==> src/rtl/bcd_7seg_pkg.sv <==
// rtl/bcd_7seg_pkg.sv - 7448-style segment codes and decode helper for the scan driver
package bcd_7seg_pkg;

    localparam logic [6:0] SEG_BLANK = 7'h00;
    localparam logic [6:0] SEG_ALL   = 7'h7F;

    // {a,b,c,d,e,f,g}; codes 10..14 are the 7448 glyphs, 15 is dark
    localparam logic [6:0] SEG_LUT [16] = '{
        7'h7E, 7'h30, 7'h6D, 7'h79, 7'h33, 7'h5B, 7'h1F, 7'h70,
        7'h7F, 7'h73, 7'h0D, 7'h19, 7'h23, 7'h4B, 7'h0F, 7'h00
    };

    function automatic logic [6:0] seg_decode(input logic [3:0] nibble);
        return SEG_LUT[nibble];
    endfunction

endpackage

==> src/rtl/bcd_lzb_mask.sv <==
// rtl/bcd_lzb_mask.sv - multi-digit leading-zero blanking mask and ripple-blank output
module bcd_lzb_mask #(
    parameter int NUM_DIGITS = 4
) (
    input  logic [4*NUM_DIGITS-1:0] i_digits,
    input  logic                    i_rbi_n,
    output logic [NUM_DIGITS-1:0]   o_blank,
    output logic                    o_rbo_n
);

    logic w_upper_zero;

    // Walk from the most significant digit down; digit 0 always stays visible.
    always_comb begin
        o_blank      = '0;
        w_upper_zero = 1'b1;
        for (int k = NUM_DIGITS - 1; k >= 1; k--) begin
            w_upper_zero = w_upper_zero & (i_digits[4*k +: 4] == 4'd0);
            o_blank[k]   = ~i_rbi_n & w_upper_zero;
        end
    end

    assign o_rbo_n = i_rbi_n | (|i_digits);

endmodule

==> src/rtl/bcd_7seg_scan_driver.sv <==
// rtl/bcd_7seg_scan_driver.sv - multiplexed BCD 7-segment scan driver; BCD_SCAN_DIM_EN adds PWM dimming
module bcd_7seg_scan_driver
    import bcd_7seg_pkg::*;
#(
    parameter int NUM_DIGITS = 4,
    parameter int SCAN_DIV   = 1000
) (
    input  logic                    clk,
    input  logic                    rst,
    input  logic                    load,
    input  logic [4*NUM_DIGITS-1:0] bcd_in,
    input  logic                    lt_n,
    input  logic                    bi_n,
    input  logic                    rbi_n,
`ifdef BCD_SCAN_DIM_EN
    input  logic [3:0]              dim_level,
`endif
    output logic [6:0]              seg,
    output logic [NUM_DIGITS-1:0]   an,
    output logic                    rbo_n
);

    localparam int CNT_W = $clog2(SCAN_DIV);
    localparam int IDX_W = $clog2(NUM_DIGITS);
    localparam logic [CNT_W-1:0]      CNT_LAST = CNT_W'(SCAN_DIV - 1);
    localparam logic [IDX_W-1:0]      IDX_LAST = IDX_W'(NUM_DIGITS - 1);
    localparam logic [NUM_DIGITS-1:0] AN_FIRST = {{(NUM_DIGITS-1){1'b0}}, 1'b1};

    logic [CNT_W-1:0]      r_cnt;
    logic [IDX_W-1:0]      r_idx;
    logic [4*NUM_DIGITS-1:0] r_bank;
    logic [6:0]            r_seg;
    logic [NUM_DIGITS-1:0] r_an;

    logic [NUM_DIGITS-1:0] w_blank;
    logic                  w_rbo_n;
    logic [3:0]            w_digit;
    logic [6:0]            w_seg_next;

    bcd_lzb_mask #(
        .NUM_DIGITS (NUM_DIGITS)
    ) u_lzb (
        .i_digits (r_bank),
        .i_rbi_n  (rbi_n),
        .o_blank  (w_blank),
        .o_rbo_n  (w_rbo_n)
    );

    assign w_digit = r_bank[4*r_idx +: 4];

`ifdef BCD_SCAN_DIM_EN
    logic [3:0] r_pwm;

    always_ff @(posedge clk or posedge rst) begin
        if (rst) r_pwm <= 4'd0;
        else     r_pwm <= r_pwm + 4'd1;
    end
`endif

    // BI beats LT beats the ripple-blank mask; dimming gates whatever survives.
    always_comb begin
        w_seg_next = seg_decode(w_digit);
        if (!bi_n)               w_seg_next = SEG_BLANK;
        else if (!lt_n)          w_seg_next = SEG_ALL;
        else if (w_blank[r_idx]) w_seg_next = SEG_BLANK;
`ifdef BCD_SCAN_DIM_EN
        if (r_pwm >= dim_level)  w_seg_next = SEG_BLANK;
`endif
    end

    always_ff @(posedge clk or posedge rst) begin
        if (rst) begin
            r_cnt  <= '0;
            r_idx  <= '0;
            r_bank <= '0;
            r_seg  <= SEG_BLANK;
            r_an   <= '0;
        end else begin
            if (r_cnt == CNT_LAST) begin
                r_cnt <= '0;
                r_idx <= (r_idx == IDX_LAST) ? '0 : r_idx + 1'b1;
            end else begin
                r_cnt <= r_cnt + 1'b1;
            end
            if (load) r_bank <= bcd_in;
            r_seg <= w_seg_next;
            r_an  <= AN_FIRST << r_idx;
        end
    end

    assign seg   = r_seg;
    assign an    = r_an;
    assign rbo_n = w_rbo_n | rst;

endmodule
==> config.mk <==
export PLATFORM = asap7
export DESIGN_NAME = bcd_7seg_scan_driver
export DESIGN_NICKNAME = d
export VERILOG_FILES = /design/src/rtl/bcd_7seg_pkg.sv /design/src/rtl/bcd_lzb_mask.sv /design/src/rtl/bcd_7seg_scan_driver.sv
export SDC_FILE = /design/constraint.sdc
export NUM_CORES = 1
export LEC_CHECK = 0
export ABC_AREA = 1
export ABC_CLOCK_PERIOD_IN_PS = 358
export BUFFER_PORTS_ARGS = -buffer_cell BUFx2_ASAP7_75t_R
export CORE_MARGIN = 1.2
export CORE_UTILIZATION = 30
export CORNER = TC
export DETAILED_ROUTE_END_ITERATION = 10
export PLACE_DENSITY = 0.55
export SYNTH_ARGS = -nofsm -noshare
export SYNTH_HDL_FRONTEND = slang
export SYNTH_SLANG_ARGS = --single-unit
==> constraint.sdc <==
# times in ps, capacitances in fF
create_clock -name clk -period 358 [get_ports clk]
set_input_delay 53.7 -clock clk [delete_from_list [all_inputs] [get_ports clk]]
set_output_delay 53.7 -clock clk [all_outputs]
set_load 5 [all_outputs]
==> run_summary.xml <==
<?xml version="1.0" encoding="UTF-8"?>
<metrics>
  <group name="cells_and_area">
    <metric name="areaGrowthSynthToFinish" unit="%">18.83</metric>
    <metric name="fin_area" unit="sq um">39.85</metric>
    <metric name="final_nets" unit="">334</metric>
    <metric name="utilization_after_layout" unit="%">36.88</metric>
    <metric name="layout.cells.most_common" unit="">NOR2x1_ASAP7_75t_R</metric>
    <metric name="antenna_cells_inserted" unit="">0</metric>
    <metric name="post_route_cells_drive_above_1_share" unit="%">21.41</metric>
    <metric name="layout.cells.most_common_list" unit="">47 x NOR2x1_ASAP7_75t_R, 39 x DFFASRHQNx1_ASAP7_75t_R, 39 x TIEHIx1_ASAP7_75t_R, 38 x BUFx2_ASAP7_75t_R, 31 x INVx1_ASAP7_75t_R</metric>
  </group>
  <group name="sta">
    <metric name="worst_pin_slew" unit="ps">140.6</metric>
    <metric name="unrepaired_setup_endpoints_after_global_routing" unit="">false</metric>
    <metric name="finalSetupViolations" unit="">0</metric>
    <metric name="timing.max_slew.rel_slack" unit="%">56.07</metric>
    <metric name="period_minus_slack" unit="ps">334.8</metric>
    <metric name="final_min_period_over_clock_period" unit="%">93.53</metric>
    <metric name="hold_viol_final" unit="">0</metric>
    <metric name="hold-worst-slack" unit="ps">10.41</metric>
    <metric name="peak_clock_frequency_supported_by_timing" unit="GHz">2.987</metric>
    <metric name="setup_tns" unit="ps">0</metric>
    <metric name="final.setup_skew" unit="ps">5.772</metric>
    <metric name="timing_max_transition_violations_final" unit="">0</metric>
  </group>
  <group name="route">
    <metric name="drt_pass1_iterations" unit="">2</metric>
    <metric name="avgViaCountPerCell" unit="">5.219</metric>
    <metric name="wirelength" unit="um">537</metric>
    <metric name="drt_first_iter_violations" unit="">26</metric>
    <metric name="remaining_drc_errors" unit="">0</metric>
    <metric name="routedWlPerCell" unit="um">1.380</metric>
    <metric name="routed-via-count" unit="">2030</metric>
    <metric name="ant_nets_after_route" unit="">0</metric>
  </group>
  <group name="yosys">
    <metric name="synth.yosys.warnings" unit="">1</metric>
    <metric name="avgSynthCellArea" unit="sq um">0.1403</metric>
    <metric name="mappedNetlistArea" unit="sq um">33.53</metric>
    <metric name="synth_top_area_share" unit="%">44.09</metric>
    <metric name="synth.distinct_cells" unit="">28</metric>
    <metric name="seq_total_area_yosys" unit="%">44.09</metric>
    <metric name="synthCells" unit="">239</metric>
    <metric name="synth.ff_latch_count" unit="">39</metric>
    <metric name="cell_taking_the_most_area_after_synthesis" unit="">DFFASRHQNx1_ASAP7_75t_R</metric>
    <metric name="synthTopCellsByArea" unit="">DFFASRHQNx1_ASAP7_75t_R 44%, NOR2x1_ASAP7_75t_R 12%, NAND2x1_ASAP7_75t_R 6.8%</metric>
  </group>
  <group name="floorplanning">
    <metric name="area_of_the_core" unit="sq um">108.0</metric>
    <metric name="floorplan.die.height" unit="um">12.97</metric>
    <metric name="rows" unit="">38</metric>
    <metric name="top_level_ports" unit="">34</metric>
    <metric name="die_width" unit="um">12.97</metric>
    <metric name="dieArea" unit="sq um">168.3</metric>
    <metric name="initial_utilization" unit="%">31.04</metric>
  </group>
  <group name="global_route">
    <metric name="grt_first_pass_wirelength" unit="um">894</metric>
    <metric name="grt.total_usage" unit="%">4.070</metric>
    <metric name="grt_start_max_net_pins" unit="">40</metric>
    <metric name="grt.overflow.total" unit="">0</metric>
    <metric name="global_route.peak_usage_layer" unit="">M2</metric>
    <metric name="groute.layer.m2.usage" unit="%">9.578</metric>
    <metric name="grt_util_m3" unit="%">7.353</metric>
    <metric name="grtUsagem4" unit="%">1.883</metric>
    <metric name="via_count_of_the_first_global_routing_pass" unit="">1974</metric>
  </group>
  <group name="worst_setup_path">
    <metric name="reg2reg_setup_slack" unit="ps">65</metric>
    <metric name="startpoint" unit="">r_bank[13]$_DFFE_PP0P_</metric>
    <metric name="biggest_fanout_along_the_worst_timing_path" unit="">4</metric>
    <metric name="r2r_cells" unit="">10</metric>
    <metric name="worst-endpoint-arrival" unit="ps">281</metric>
    <metric name="cp.required" unit="ps">304</metric>
    <metric name="reg2reg_to" unit="">seg[5]$_DFF_PP0_</metric>
    <metric name="criticalPathCategory" unit="">flop to primary output</metric>
    <metric name="crit_path_end_kind" unit="">primary output</metric>
    <metric name="r2r_start" unit="">r_idx[0]$_DFFE_PP0P_</metric>
    <metric name="startpoint_type" unit="">flop</metric>
  </group>
  <group name="min_path">
    <metric name="holdCritStartpoint" unit="">bcd_in[12]</metric>
    <metric name="worst_hold_path.endpoint" unit="">r_bank[12]$_DFFE_PP0P_</metric>
    <metric name="holdPathStages" unit="">2</metric>
    <metric name="min-delay-path-class" unit="">input pin to flop</metric>
  </group>
  <group name="clocking">
    <metric name="cts_buffers" unit="">5</metric>
    <metric name="cts_resized" unit="">0</metric>
    <metric name="htree_levels" unit="">2</metric>
    <metric name="root_buffer" unit="">BUFx2_ASAP7_75t_R</metric>
    <metric name="postCtsSetupRepairBufs" unit="">0</metric>
    <metric name="clk_path_buf_depth" unit="">2</metric>
    <metric name="clock_sinks" unit="">39</metric>
    <metric name="worst_skew_pair_later_pin_latency" unit="ps">55</metric>
    <metric name="clock_tree_from_tritoncts" unit="">done</metric>
    <metric name="hold_buffers" unit="">0</metric>
    <metric name="worst_setup_hold_path_clk_slew" unit="ps">38</metric>
  </group>
  <group name="outcome">
    <metric name="run_status" unit="">finished, final reports clean</metric>
  </group>
  <group name="power">
    <metric name="power_density" unit="mW/mm^2">5964</metric>
    <metric name="max-vdd-ir-drop" unit="uV">2252</metric>
    <metric name="total_leakage_power" unit="nW">25.17</metric>
  </group>
  <group name="place">
    <metric name="globalplace.congestion" unit="">0.5124</metric>
    <metric name="dp_hpwl" unit="um">424.9</metric>
    <metric name="place_area" unit="sq um">39.03</metric>
    <metric name="place.port_buffers" unit="">33</metric>
  </group>
  <group name="run">
    <metric name="max_cap_violations" unit="">0</metric>
  </group>
</metrics>
state kept, by name (all words and copies together) (netlist names):
signal	count
r_bank	16
r_idx	2
r_cnt	10
seg	7
an	4
Yosys cell counts (all sizes together):
master,count
OR5,1
AOI21,16
AND2,5
DFFASRHQN,39
TIEHI,1
OR3,2
AND5,1
OR2,1
OAI21,12
NOR3,2
XOR2,6
OA21,3
NAND2,29
AO21,18
NOR2,49
AND4,1
BUF,8
INV,34
AOI22,1
AND3,4
NAND3,6
worst max-delay path: stages, from the launching register on:
cell and delay, ps:
DFFASRHQNx1_ASAP7_75t_R 80, NAND2x1_ASAP7_75t_R 17, NOR3x1_ASAP7_75t_R 32, NAND2x1_ASAP7_75t_R 21
OR5x1_ASAP7_75t_R 43, BUFx2_ASAP7_75t_R 30
layout make-up:
| class | count | area [sq um] |
|---|---|---|
| Tap cell | 76 | 2.216 |
| Multi-Input combinational cell | 157 | 16.04 |
| Sequential cell | 39 | 14.78 |
| Timing Repair Buffer | 36 | 2.668 |
| Inverter | 34 | 1.618 |
| Fill cell | 553 | 68.19 |
| Clock inverter | 1 | 0.07290 |
| Clock buffer | 7 | 0.7436 |
| Tie cell | 39 | 1.706 |
metrics by stage:
step | setup WS, ps | power (mW) | std cells
6_report | 23.17 | 0.2376 | 389
5_1_grt | 6.150 | 0.2470 | 389
4_1_cts | 18.22 | 0.2401 | 389
3_5_place_dp | 70.03 | 0.1623 | 381
3_3_place_gp | 71.18 | 0.1620 | 381
2_1_floorplan | 92.99 | 0.1517 | 277
kinds of logic after synthesis:
group | share of synthesized area (%)
xor gates and xnor gates | 2.870
DFF | 44.09
buffers and inverters | 7.957
other | 0.1304
AOI/OAI and AO/OA | 15.78
and+or+nand+nor | 29.17
how the worst max path moves through the flow:
stage | slack (ps) | to | cells after the start
floorplan | 93 | seg[5]$_DFF_PP0_ | 11
global placement | 71 | seg[5]$_DFF_PP0_ | 10
detailed placement | 70 | seg[5]$_DFF_PP0_ | 10
CTS | 18 | rbo_n | 5
global route | 6 | rbo_n | 5
finish | 23 | rbo_n | 5
per-layer routing:
layer	vias to the layer above	routed length (um)
M7	-	0
M6	0	0
M5	0	19
M4	19	36
M3	64	240
M2	1094	240
M1	853	-
power breakdown:
group	internal (mW)	total, mW	switching, mW
combinational	0.0199	0.0517	0.0318
clock	0.0364	0.0793	0.0429
sequential	0.0991	0.107	0.00742
total	0.155	0.238	0.0822
Power figures use the tool's default switching activity.
